===== config.mk =====
export PLATFORM = asap7
export DESIGN_NAME = snake_step_ctrl_flat
export DESIGN_NICKNAME = d
export VERILOG_FILES = /design/src/rtl/snake_step_ctrl_if.sv /design/src/rtl/snake_step_ctrl.sv /design/src/flat_wrapper.sv
export SDC_FILE = /design/constraint.sdc
export NUM_CORES = 1
export LEC_CHECK = 0
export BUFFER_PORTS_ARGS = -buffer_cell BUFx3_ASAP7_75t_R
export CORE_ASPECT_RATIO = 1.2
export CORE_MARGIN = 2
export CORE_UTILIZATION = 45
export CORNER = TC
export DETAILED_ROUTE_END_ITERATION = 10
export PLACE_DENSITY = 0.65
export SETUP_SLACK_MARGIN = 15.0
export SYNTH_ARGS = -nofsm -noshare
export SYNTH_HDL_FRONTEND = slang
export SYNTH_SLANG_ARGS = --single-unit

===== constraint.sdc =====
# times in ps, capacitances in fF
create_clock -name clk -period 617 [get_ports clk]
set_input_delay 30.85 -clock clk [delete_from_list [all_inputs] [get_ports clk]]
set_output_delay 30.85 -clock clk [all_outputs]
set_load 2 [all_outputs]

===== src/rtl/snake_step_ctrl_if.sv =====
`default_nettype none
// =====================================================================
// snake_step_ctrl_if : step-strobe / body-stack bus of snake_step_ctrl
// Revision 1.0
// =====================================================================
interface snake_step_ctrl_if #(
    parameter int POS_W = 3,
    parameter int DEPTH = 8
);
    localparam int LEN_W = $clog2(DEPTH + 1);

    logic             tick;
    logic             dir;
    logic             grow;
    logic [POS_W-1:0] posEnt;
    logic             push;
    logic             pop;
    logic [LEN_W-1:0] length;
    logic             full;
    logic             busy;
    logic             tick_miss;

    modport master (
        output tick, dir, grow,
        input  posEnt, push, pop, length, full, busy, tick_miss
    );

    modport slave (
        input  tick, dir, grow,
        output posEnt, push, pop, length, full, busy, tick_miss
    );
endinterface
`default_nettype wire


===== src/rtl/snake_step_ctrl.sv =====
`default_nettype none
// =====================================================================
// snake_step_ctrl : sequences one game step into push / pop strobes
// for the snake body stack. Revision 1.0
// =====================================================================
module snake_step_ctrl #(
    parameter int POS_W     = 3,
    parameter int DEPTH     = 8,
    parameter int HEAD_INIT = 0
) (
    input  wire logic         clk,
    input  wire logic         reset,
    snake_step_ctrl_if.slave  bus
);
    localparam int LEN_W = $clog2(DEPTH + 1);

    typedef enum logic [2:0] {
        IDLE = 3'd0,
        PUSH = 3'd1,
        GAP1 = 3'd2,
        POP  = 3'd3,
        GAP2 = 3'd4
    } state_t;

    state_t           state_q;
    logic [POS_W-1:0] head_q;
    logic [POS_W-1:0] head_d;
    logic [LEN_W-1:0] length_q;
    logic             do_pop_q;
    logic             hold_len_q;
    logic             tick_miss_q;
    logic             at_full;

    assign at_full = (length_q == LEN_W'(DEPTH));
    assign head_d  = bus.dir ? head_q + POS_W'(1) : head_q - POS_W'(1);

    always_ff @(posedge clk or negedge reset) begin
        if (!reset) begin
            state_q     <= IDLE;
            head_q      <= POS_W'(HEAD_INIT);
            length_q    <= '0;
            do_pop_q    <= 1'b0;
            hold_len_q  <= 1'b0;
            tick_miss_q <= 1'b0;
        end else begin
            if (bus.tick && state_q != IDLE)
                tick_miss_q <= 1'b1;
            case (state_q)
                IDLE: begin
                    if (bus.tick) begin
                        head_q     <= head_d;
                        do_pop_q   <= (!bus.grow && length_q != '0) || at_full;
                        // A step taken at full pushes and pops with no net length change.
                        hold_len_q <= at_full;
                        state_q    <= PUSH;
                    end
                end
                PUSH: begin
                    if (!hold_len_q)
                        length_q <= length_q + LEN_W'(1);
                    state_q <= GAP1;
                end
                GAP1:    state_q <= do_pop_q ? POP : IDLE;
                POP: begin
                    if (!hold_len_q)
                        length_q <= length_q - LEN_W'(1);
                    state_q <= GAP2;
                end
                GAP2:    state_q <= IDLE;
                default: state_q <= IDLE;
            endcase
        end
    end

    assign bus.posEnt    = head_q;
    assign bus.push      = (state_q == PUSH);
    assign bus.pop       = (state_q == POP);
    assign bus.busy      = (state_q != IDLE);
    assign bus.length    = length_q;
    assign bus.full      = at_full;
    assign bus.tick_miss = tick_miss_q;
endmodule
`default_nettype wire


===== src/flat_wrapper.sv =====
// flat-port wrapper written by rule: the top's interface ports become plain ports
module snake_step_ctrl_flat 
#(
    parameter int POS_W     = 3,
    parameter int DEPTH     = 8,
    parameter int HEAD_INIT = 0
)
  (clk, reset, bus_tick, bus_dir, bus_grow, bus_posEnt, bus_push, bus_pop, bus_length, bus_full, bus_busy, bus_tick_miss);
  snake_step_ctrl_if #(.POS_W(POS_W), .DEPTH(DEPTH)) bus_i ();
  input  wire logic clk;
  input  wire logic reset;
  input wire logic [$bits(bus_i.tick)-1:0] bus_tick;
  input wire logic [$bits(bus_i.dir)-1:0] bus_dir;
  input wire logic [$bits(bus_i.grow)-1:0] bus_grow;
  output wire logic [$bits(bus_i.posEnt)-1:0] bus_posEnt;
  output wire logic [$bits(bus_i.push)-1:0] bus_push;
  output wire logic [$bits(bus_i.pop)-1:0] bus_pop;
  output wire logic [$bits(bus_i.length)-1:0] bus_length;
  output wire logic [$bits(bus_i.full)-1:0] bus_full;
  output wire logic [$bits(bus_i.busy)-1:0] bus_busy;
  output wire logic [$bits(bus_i.tick_miss)-1:0] bus_tick_miss;
  assign bus_i.tick = bus_tick;
  assign bus_i.dir = bus_dir;
  assign bus_i.grow = bus_grow;
  assign bus_posEnt = bus_i.posEnt;
  assign bus_push = bus_i.push;
  assign bus_pop = bus_i.pop;
  assign bus_length = bus_i.length;
  assign bus_full = bus_i.full;
  assign bus_busy = bus_i.busy;
  assign bus_tick_miss = bus_i.tick_miss;
  snake_step_ctrl #(.POS_W(POS_W), .DEPTH(DEPTH), .HEAD_INIT(HEAD_INIT)) u_core (.clk(clk), .reset(reset), .bus(bus_i));
endmodule

==> results of run 1 <==
[state kept, by name (all words and copies together), names as in the netlist]
| register | cells |
|---|---|
| u_core.bus.length | 4 |
| u_core.bus.posEnt | 3 |
| u_core.bus.tick_miss | 1 |
| u_core.do_pop_q | 1 |
| u_core.hold_len_q | 1 |
| u_core.state_q | 3 |
[per-stage QoR]
| step | total power, mW | instance area, um^2 | setup slack [ps] | util, % |
|---|---|---|---|---|
| finish | 0.1442 | 13.38 | 335.8 | 64.56 |
| detailed placement | 0.1317 | 12.95 | 338.1 | 62.45 |
| global placement | 0.1312 | 12.95 | 340.1 | 62.45 |
| global route | 0.1510 | 13.38 | 326.8 | 64.56 |
| CTS | 0.1461 | 13.38 | 336.2 | 64.56 |
| floorplan | 0.1136 | 10.79 | 351.2 | - |
[metal layers]
| layer | up-vias | global-route usage [%] | share of wire [%] |
|---|---|---|---|
| M7 | - | 0 | 0 |
| M5 | 0 | 1.412 | 4.6 |
| M1 | 257 | - | - |
| M3 | 34 | 5.549 | 47 |
| M2 | 362 | 6.259 | 38 |
| M4 | 12 | 1.516 | 8.6 |
| M6 | 0 | 0 | 0 |
[repair_timing]
item	CTS	global route
resized for setup	0	0
hold buffers	2	0
hold endpoints to repair	13	0
[kinds of logic (layout without fill, tap and decap cells)]
| family | Yosys count | count (layout) | synth area share, % |
|---|---|---|---|
| flops | 13 | 13 | 48.01 |
| buf+inv | 14 | 34 | 7.955 |
| simple gates | 21 | 21 | 18.89 |
| xor+xnor | 8 | 8 | 12.93 |
| other cells | 1 | 13 | 0.4261 |
| compound gates | 10 | 10 | 9.801 |
| fa+ha+maj | 1 | 1 | 1.989 |
[area by class of cell]
type | count | share of cell area [%]
Clock buffer | 4 | 2.179
Sequential cell | 13 | 36.82
Tap cell | 36 | 7.843
Inverter | 12 | 3.922
Timing Repair Buffer | 18 | 11.55
Multi-Input combinational cell | 40 | 33.44
Tie cell | 13 | 4.248
[cell usage in the layout, fill, tap and decap left out]
master	netlist	layout
OA21x2	1	1
BUFx3	0	16
AND2x2	4	4
TIEHIx1	1	13
OR3x1	1	1
AOI21x1	1	1
XOR2x2	2	2
NAND2x1	1	1
XNOR2x2	3	3
OAI21x1	2	2
NAND3x1	1	1
OA211x2	1	1
INVx1	12	12
AND3x1	8	8
XNOR2x1	3	3
AND4x1	2	2
AO21x1	5	5
FAx1	1	1
BUFx2	0	6
DFFASRHQNx1	13	13
NOR2x1	4	4
[power by group through the flow]
stage | Clock [mW] | Combinational (mW) | Sequential, mW
CTS | 0.0147 | 0.0777 | 0.0537
global route | 0.0155 | 0.0808 | 0.0546
global placement | 0 | 0.0769 | 0.0544
floorplan | 0 | 0.0623 | 0.0513
finish | 0.0144 | 0.0763 | 0.0535
detailed placement | 0 | 0.0771 | 0.0546
[worst max-delay path: cells and delay by family, from the launching register on]
family | cells | cell delay, ps
flip-flops | 1 | 91
XOR/XNOR | 2 | 62
AND/OR/NAND/NOR | 2 | 62
buffers and inverters | 1 | 28
adder cells (fa/ha/maj) | 1 | 23
[how the worst min path moves through the flow]
stage | from | to | slack [ps] | depth (start not counted)
6_report | bus_tick | u_core.bus.tick_miss | 8 | 2
5_1_grt | bus_tick | u_core.bus.tick_miss | 7 | 2
4_1_cts | bus_tick | u_core.bus.tick_miss | 8 | 2
3_5_place_dp | reset | u_core.bus.posEnt[1] | 31 | 1
3_3_place_gp | reset | u_core.bus.posEnt[1] | 31 | 1
2_1_floorplan | reset | u_core.bus.length[0] | 10 | 0
==> qor.csv, run 1 <==
stage;metric;value;unit
floorplanning;Starting Density;49.51;%
clock_tree;clock transition at the registers of the reported paths;23;ps
synth;asr flop ratio synth;100.0;%
critical_path;critical path fanouts, max;9;
timing;RSZ-0062 raised after global routing;false;
timing;Rel. slew slack;76.56;%
pwr;Leakage;8.600;nW
routing;vias per cell;4.890;
cells_and_area;Synth-to-Final Area Change;30.40;%
pwr;NetSw;0.05587;mW
synth;share of the synthesized area in the top cell type;48.01;%
placed_design;placed insts;130;
critical_path;critical path capture point;u_core.bus.length[2];
routing;wire per inst;1.287;um
synth;gate count of the mapped netlist;68;
timing;Worst Hold Margin;8.486;ps
critical_path;r2r setup slk;336;ps
routing;final WL;175;um
placed_design;Port Buf Inserts;16;
clock_tree;Clk Latency, worst-skew pair;41;ps
floorplanning;Die Ht;9.231;um
routing;ANT nets after route;0;
clock_tree;CTS Buf Count;3;
placed_design;detailed placer's ending HPWL;147.3;um
critical_path;CP required;644;ps
placed_design;global placement routability congestion;0.5282;
run;Max-Cap Viols;0;
pwr;register share of total power;37.1;%
floorplanning;DIE AREA;77.16;um^2
synth;count of cell types in the netlist;20;
clock_tree;CTS Buffer Depth;2;
routing;Pre-antenna DRT Iters;2;
status;status;complete, no violations;
timing;clk_skew;3.099;ps
cells_and_area;share of cells above drive strength 1;33.00;%
pwr;VDD IR-drop max;2.550;mV
floorplanning;die width;8.359;um
clock_tree;total number of H-tree levels;1;
floorplanning;Core Rows;18;
critical_path;Crit. End Element;flop;
pwr;clock share of power;10.0;%
critical_path;critical path class;reg2reg;
routing;First DRT Iteration DRCs;6;
synth;Area contributors post-synth;DFFASRHQNx1, AND3x1, INVx1, XNOR2x1, XNOR2x2;
global_routing;pin count of the biggest net entering global routing;14;
routing;vias post-DR;665;
pwr;Internal;0.08836;mW
critical_path;worst r2r dst;u_core.bus.length[2];
global_routing;GRT Total Usage;2.993;%
critical_path;critical-path cell list;INVx1 -> AND3x1 -> FAx1 -> XOR2x2 -> AND3x1 -> XNOR2x2;
cells_and_area;# nets final;107;
timing;Hold Vio Cnt, Final;0;
floorplanning;num ports;17;
critical_path;crit-path most repeated cell;AND3x1;
min_path;Hold WC Path Type;in2reg;
timing;period utilisation layout;45.58;%
timing;worst slew pin tran;75.02;ps
synth;Mapped Area;10.26;um^2
critical_path;startpoint types;flop;
routing;DRC errors left;0;
timing;final critical-path required period;281.2;ps
global_routing;vias in the first global route;645;
synth;most common cell in the synthesized netlist;DFFASRHQNx1;
critical_path;WP data arrival;308;ps
global_routing;global route overflow;0;
timing;Fin Setup TNS;0;ps
critical_path;FF-to-FF path depth;6;
floorplanning;area of the core;20.73;um^2
timing;Fmax;3.556;GHz
pwr;P per Cell Area;10780;nW/um^2
clock_tree;clock sinks;13;
critical_path;RR Startpoint;u_core.state_q[1];
critical_path;slowest stage cell, crit path;DFFASRHQNx1;
critical_path;Critical Path Source;u_core.state_q[1];
synth;commonest cells in the synthesized netlist;DFFASRHQNx1, INVx1, AND3x1, AO21x1;
routing;M4 wire length;15;um
cells_and_area;Diodes inserted;0;
cells_and_area;Multi-input gate area;4.476;um^2
cells_and_area;Reg area;4.928;um^2
clock_tree;TritonCTS clock tree;done;
cells_and_area;Fillers;123;
synth;register area share after synthesis;48.01;%
clock_tree;Root Driver;BUFx2;
routing;M3 wire length;83;um
timing;Slew Limit Fails;0;
synth;Synth Area per Inst;0.1509;um^2
synth;Seq cells post-synth;13;
clock_tree;post-CTS setup buffer count;0;
timing;setup violators final;0;
synth;Syn. warnings;1;
synth;Main synth FF type;DFFASRHQNx1;
synth;leading area contributor after synthesis;DFFASRHQNx1;
pwr;Gate power share;52.9;%
global_routing;first-pass GRT wire length;293;um
routing;M2 Wirelength;67;um
pwr;Sw Share;38.74;%
cells_and_area;Final Non-Filler Cells;136;
critical_path;highest cell delay on the worst timing path;91;ps
No activity file was read; power rests on OpenSTA's default activity.
==> run 2, diff against run 1 <==
Settings changed: PLACE_DENSITY 0.65 to 0.67.
Clock period 617 ps to 230 ps, I/O delays scaled along.
==> run 2 against run 1 <==
The flow now finishes with violations (setup timing); non-clock buffer count rose by 13; fmax rose by 19%; die area did not move; critical path depth did not move; flip-flop and latch count did not move; count of clock-buffer cells in the layout did not move; worst setup slack got worse by 340 ps; utilization rose by 7.1 points; clock power rose to 2.7 times the previous value; cell area rose by 11%; global-route usage rose by 0.35 points; largest cell class unchanged.
==> qor.csv, run 2 (synthesized netlist as in run 1, its figures left out) <==
stage;metric;value;unit;change
placed_design;global placement routability congestion;0.5382;;+1.9%
global_routing;GR Util M3;6.604;%;+1.1 points
clock_tree;clock sinks;13;;unchanged
pwr;Internal;0.2689;mW;+200%
pwr;P per Cell Area;29160;nW/um^2;+170%
timing;worst slew pin tran;58.92;ps;-16.10 ps
timing;Fmax;4.242;GHz;+19%
critical_path;highest cell delay on the worst timing path;74;ps;-17 ps
cells_and_area;Diodes inserted;0;;unchanged
timing;period utilisation layout;102.5;%;+57 points
critical_path;Crit. End Element;flop;;
clock_tree;CTS Buffer Depth;2;;unchanged
cells_and_area;Core Util, Final;71.66;%;+7.1 points
critical_path;CP required;270;ps;-374 ps
critical_path;RR Startpoint;u_core.state_q[1];;
timing;setup violators final;1;;+1
routing;First DRT Iteration DRCs;9;;+3
floorplanning;DIE AREA;77.16;um^2;unchanged
routing;vias post-DR;734;;+10%
global_routing;pin count of the biggest net entering global routing;14;;unchanged
pwr;clock share of power;9.0;%;-1.0 points
timing;final critical-path required period;235.7;ps;-45.48 ps
routing;ANT nets after route;0;;unchanged
floorplanning;Die Ht;9.231;um;unchanged
critical_path;Top delay family on crit path;flip-flops;;
timing;clk_skew;2.859;ps;-0.2395 ps
timing;Hold Vio Cnt, Final;0;;unchanged
clock_tree;Clk Latency, worst-skew pair;41;ps;about the same
min_path;Hold WC Path Type;in2reg;;
pwr;Leakage;10.82;nW;+26%
clock_tree;CTS Buf Count;3;;unchanged
timing;RSZ-0062 raised after global routing;true;;
cells_and_area;Multi-input gate area;4.666;um^2;+4.2%
cells_and_area;Fillers;111;;-9.8%
global_routing;vias in the first global route;724;;+12%
pwr;Sw Share;37.93;%;-0.80 points
status;status;complete, but fails checks;;
critical_path;FF-to-FF path depth;6;;unchanged
floorplanning;num ports;17;;unchanged
critical_path;crit path buf inv count;1;;unchanged
placed_design;Port Buf Inserts;16;;unchanged
routing;vias per cell;4.926;;+0.75%
cells_and_area;Synth-to-Final Area Change;44.75;%;
placed_design;Area after DPL;13.73;um^2;+6.1%
floorplanning;Starting Density;49.51;%;unchanged
clock_tree;clock transition at the registers of the reported paths;24;ps;about the same
routing;Pre-antenna DRT Iters;2;;unchanged
critical_path;startpoint types;flop;;
cells_and_area;fin area;14.86;um^2;+11%
critical_path;WP data arrival;276;ps;-32 ps
clock_tree;total number of H-tree levels;1;;unchanged
clock_tree;TritonCTS clock tree;done;;
floorplanning;Core Rows;18;;unchanged
cells_and_area;commonest non-fill, non-tap cell in the layout;BUFx3;;
critical_path;critical path class;reg2reg;;
global_routing;first-pass GRT wire length;330;um;+13%
global_routing;GRT Total Usage;3.339;%;+0.35 points
global_routing;most used routing layer;M2;;
pwr;VDD IR-drop max;9.703;mV;+280%
critical_path;slowest stage cell, crit path;DFFASRHQNx1;;
routing;final WL;200;um;+14%
min_path;hold_sp;bus_tick;;
run;Max-Cap Viols;0;;unchanged
placed_design;detailed placer's ending HPWL;154.3;um;+4.8%
min_path;hold path cells;3;;+1
cells_and_area;share of cells above drive strength 1;45.13;%;+12 points
critical_path;worst r2r dst;u_core.bus.length[2];;
timing;Rel. slew slack;81.59;%;+5.0 points
global_routing;M2 usage;6.823;%;+0.56 points
placed_design;Place WS;-7.286;ps;-345.4 ps
critical_path;r2r setup slk;-6;ps;-342 ps
clock_tree;Root Driver;BUFx2;;
timing;final worst setup slack;-5.722;ps;-341.5 ps
min_path;Min-Delay Endpoint;u_core.bus.tick_miss;;
critical_path;critical path fanouts, max;2;;-7
critical_path;critical-path cell list;INVx4 -> AND3x4 -> FAx1 -> XOR2x2 -> AND3x1 -> XNOR2x2;;
cells_and_area;Largest register FFs;4;;unchanged
floorplanning;area of the core;20.73;um^2;unchanged
pwr;register share of total power;31.6;%;-5.5 points
global_routing;global route overflow;0;;unchanged
pwr;Gate power share;59.4;%;+6.5 points
status;failing checks;setup timing;;
routing;wire per inst;1.342;um;+4.3%
pwr;NetSw;0.1644;mW;+190%
routing;DRC errors left;0;;unchanged
cells_and_area;Reg area;4.928;um^2;unchanged
cells_and_area;# nets final;120;;+12%
cells_and_area;most frequent cells in the layout;BUFx3, DFFASRHQNx1, TIEHIx1;;
floorplanning;die width;8.359;um;unchanged
timing;Slew Limit Fails;0;;unchanged
global_routing;M4 usage;1.678;%;+0.16 points
[run 2: how the worst max path moves through the flow]
stage	from	endpoint	slack, ps	cells after the start
detailed placement	u_core.state_q[1]	u_core.bus.length[2]	-7	6
floorplan	u_core.state_q[1]	u_core.bus.length[2]	-15	7
finish	u_core.state_q[1]	u_core.bus.length[2]	-6	6
global placement	u_core.state_q[1]	u_core.bus.length[2]	-3	6
CTS	u_core.state_q[1]	u_core.bus.length[2]	-8	6
global route	u_core.state_q[1]	u_core.bus.length[2]	-12	6
[run 2: final cells by class]
class,count,area share (%)
Timing Repair Buffer,31,18.55
Tie cell,13,3.827
Tap cell,36,7.066
Multi-Input combinational cell,40,31.40
Sequential cell,13,33.17
Clock buffer,4,1.963
Inverter,12,4.024
[run 2: what timing repair did]
item,in CTS,in global routing
resized for setup,1,5
setup endpoints to repair,7,9
hold buffers,5,0
gates cloned,0,0
pin swaps,4,6
hold endpoints to repair,15,0
setup buffers,1,2
[run 2: per-layer routing]
metal | wire length [um] | share of wire (%)
M2 | 72 | 36
M3 | 106 | 53
M4 | 14 | 7.0
M5 | 5 | 2.5
M6 | 0 | 0
M7 | 0 | 0
[run 2: through the flow]
stage / setup TNS (ps) / total power [mW] / hold WS (ps) / instances
after detailed placement: -7.286 / 0.3794 / 11.96 / 137
after global placement: -2.772 / 0.3774 / 12.02 / 137
final: -5.722 / 0.4333 / 6.984 / 149
after global routing: -11.53 / 0.4515 / 4.877 / 149
after CTS: -7.570 / 0.4226 / 6.457 / 147
after floorplan: -15.26 / 0.3094 / -9.663 / 80
[run 2: worst register-to-register path, stage delays in order (launching register included)]
cell	delay, ps
DFFASRHQNx1	74
INVx4	13
AND3x4	27
FAx1	19
XOR2x2	38
AND3x1	26
XNOR2x2	35
[run 2: power groups by stage]
| stage | Combinational [mW] | Clock (mW) | Sequential [mW] |
|---|---|---|---|
| after global placement | 0.239 | 0 | 0.138 |
| after floorplan | 0.171 | 0 | 0.138 |
| after detailed placement | 0.241 | 0 | 0.139 |
| final | 0.257 | 0.0391 | 0.137 |
| after CTS | 0.247 | 0.0391 | 0.137 |
| after global routing | 0.271 | 0.0419 | 0.139 |
==> run 3, diff against run 2 <==
Settings changed: CORE_UTILIZATION 45 to 35, PLACE_DENSITY 0.67 to 0.55.
==> run 3 against run 2 <==
Combinational power is 2% higher; first-iteration DRC count down 22%; the run still ends with setup timing unresolved; via count is 0.14% lower; highest routed layer unchanged; largest power group unchanged; cell area rose by 2.1%; non-clock buffer count up 2.
==> qor.csv, run 3 (synthesized netlist as in run 1, its figures left out) <==
stage;metric;value;unit;change
critical_path;FF-to-FF path depth;6;;unchanged
clock_tree;Clk Latency, worst-skew pair;42;ps;about the same
placed_design;global placement routability congestion;0.5056;;-6.1%
timing;setup violators final;1;;unchanged
critical_path;WP data arrival;263;ps;-13 ps
floorplanning;DIE AREA;88.82;um^2;+15%
pwr;NetSw;0.1666;mW;+1.4%
critical_path;critical path class;reg2reg;;
critical_path;critical path fanouts, max;2;;unchanged
cells_and_area;fin area;15.16;um^2;+2.1%
pwr;Tot Pwr;0.4378;mW;+1.0%
clock_tree;total number of H-tree levels;1;;unchanged
cells_and_area;Synth-to-Final Area Change;47.73;%;
floorplanning;area of the core;27.56;um^2;+33%
cells_and_area;Diodes inserted;0;;unchanged
placed_design;detailed placer's ending HPWL;158.3;um;+2.6%
timing;RSZ-0062 raised after global routing;true;;
critical_path;startpoint types;flop;;
timing;worst slew pin tran;59.10;ps;+0.1837 ps
pwr;VDD IR-drop max;8.817;mV;-9.1%
critical_path;Crit. End Element;flop;;
status;status;complete, but fails checks;;
routing;DRC errors left;0;;unchanged
global_routing;GRT Total Usage;2.911;%;-0.43 points
routing;Pre-antenna DRT Iters;2;;unchanged
routing;final WL;201;um;+0.50%
pwr;clock share of power;9.1;%;about the same
pwr;Internal;0.2712;mW;+0.86%
routing;M4 wire length;16;um;+14%
critical_path;slowest stage cell, crit path;DFFASRHQNx1;;
timing;clk_skew;3.229;ps;+0.3698 ps
clock_tree;Root Driver;BUFx2;;
cells_and_area;share of cells above drive strength 1;46.96;%;+1.8 points
clock_tree;clock sinks;13;;unchanged
timing;Fin Setup TNS;-4.546;ps;+1.176 ps
timing;Hold Vio Cnt, Final;0;;unchanged
floorplanning;Core Rows;21;;+3
floorplanning;Die Ht;9.932;um;+7.6%
run;Max-Cap Viols;0;;unchanged
global_routing;first-pass GRT wire length;327;um;-0.91%
min_path;hold path cells;4;;+1
floorplanning;num ports;17;;unchanged
routing;vias post-DR;733;;-0.14%
routing;vias per cell;4.669;;-5.2%
critical_path;r2r setup slk;-5;ps;about the same
timing;final critical-path required period;234.5;ps;-1.176 ps
placed_design;Port Buf Inserts;16;;unchanged
pwr;Sw Share;38.05;%;+0.12 points
timing;Fmax;4.264;GHz;+0.50%
cells_and_area;# nets final;122;;+1.7%
critical_path;critical-path cell list;INVx4 -> AND3x4 -> FAx1 -> XOR2x2 -> AND3x1 -> XNOR2x2;;
pwr;Gate power share;59.7;%;+0.3 points
pwr;Leakage;10.82;nW;about the same
status;failing checks;setup timing;;
timing;Worst Hold Margin;6.213;ps;-0.7704 ps
routing;wire per inst;1.280;um;-4.6%
timing;final worst setup slack;-4.546;ps;+1.176 ps
global_routing;vias in the first global route;740;;+2.2%
placed_design;Area after DPL;13.91;um^2;+1.3%
routing;M2 Wirelength;68;um;-5.6%
pwr;P per Cell Area;28870;nW/um^2;-0.99%
global_routing;global route overflow;0;;unchanged
routing;First DRT Iteration DRCs;7;;-2
global_routing;pin count of the biggest net entering global routing;14;;unchanged
floorplanning;die width;8.943;um;+7.0%
timing;period utilisation layout;102.0;%;-0.51 points
critical_path;highest cell delay on the worst timing path;75;ps;about the same
cells_and_area;Final Non-Filler Cells;157;;+5.4%
clock_tree;clock transition at the registers of the reported paths;26;ps;about the same
cells_and_area;most frequent cells in the layout;BUFx3, DFFASRHQNx1, TIEHIx1;;
timing;Rel. slew slack;81.53;%;about the same
pwr;register share of total power;31.2;%;-0.4 points
clock_tree;CTS Buf Count;3;;unchanged
cells_and_area;Largest register FFs;4;;unchanged
routing;ANT nets after route;0;;unchanged
critical_path;CP required;259;ps;-11 ps
clock_tree;TritonCTS clock tree;done;;
min_path;Hold WC Path Type;in2reg;;
floorplanning;Starting Density;37.25;%;-12 points
routing;M3 wire length;105;um;-0.94%
placed_design;placed insts;143;;+4.4%
cells_and_area;commonest non-fill, non-tap cell in the layout;BUFx3;;
clock_tree;CTS Buffer Depth;2;;unchanged
timing;Slew Limit Fails;0;;unchanged
run 3: cell count changes in the layout (fill, tap and decap cells not counted), sizes merged:
cell	previous run	this run
BUF	35	37
run 3: final timing paths:
check / startpoint / endpoint
hold reg to reg: u_core.bus.posEnt[2] / u_core.bus.posEnt[2]
max in group asynchronous: reset / u_core.bus.posEnt[2]
min in group asynchronous: reset / u_core.bus.length[0]
setup / recovery: u_core.state_q[1] / u_core.bus.length[2]
setup reg to reg: u_core.state_q[1] / u_core.bus.length[2]
hold / removal: bus_grow / u_core.do_pop_q
run 3: power by group through the flow:
stage | registers, mW | logic [mW] | clock network [mW]
CTS | 0.136 | 0.247 | 0.0407
finish | 0.137 | 0.261 | 0.0398
global placement | 0.138 | 0.240 | 0
detailed placement | 0.138 | 0.241 | 0
global route | 0.140 | 0.274 | 0.0433
floorplan | 0.138 | 0.171 | 0
run 3: repair_timing:
action / CTS / global route
endpoints found under the hold margin: 15 / 0
setup buffers: 1 / 5
hold buffers: 5 / 0
pin swaps: 3 / 4
endpoints found under the setup margin: 7 / 8
gates resized for setup: 1 / 2
run 3: layout make-up:
| cell class | instances | area, um^2 |
|---|---|---|
| sequential | 13 | 4.928 |
| inverter | 12 | 0.5978 |
| clock buffer | 4 | 0.2916 |
| tie | 13 | 0.5686 |
| fill | 155 | 12.39 |
| timing repair buffer | 33 | 2.814 |
| multi-input combinational | 40 | 4.739 |
| tap | 42 | 1.225 |
run 3: routing by layer:
metal / track usage (%) / share of wire (%)
M2: 5.019 / 34
M3: 6.169 / 52
M4: 1.633 / 8.0
M5: 1.376 / 5.0
M6: 0 / 0
M7: 0 / 0
run 3: metrics by stage:
step	utilization [%]	worst slack, ps
6_report	55.03	-4.546
5_1_grt	55.03	-9.392
4_1_cts	53.23	-5.284
3_5_place_dp	50.48	-6.560
3_3_place_gp	50.48	-3.687
2_1_floorplan	-	-15.26
run 3: critical path, delay by kind of cell, from the launching register on:
| kind | cells | cell delay [ps] |
|---|---|---|
| DFF | 1 | 75 |
| xor gates and xnor gates | 2 | 61 |
| and+or+nand+nor | 2 | 53 |
| adders and majority gates | 1 | 18 |
| buffers and inverters | 1 | 13 |
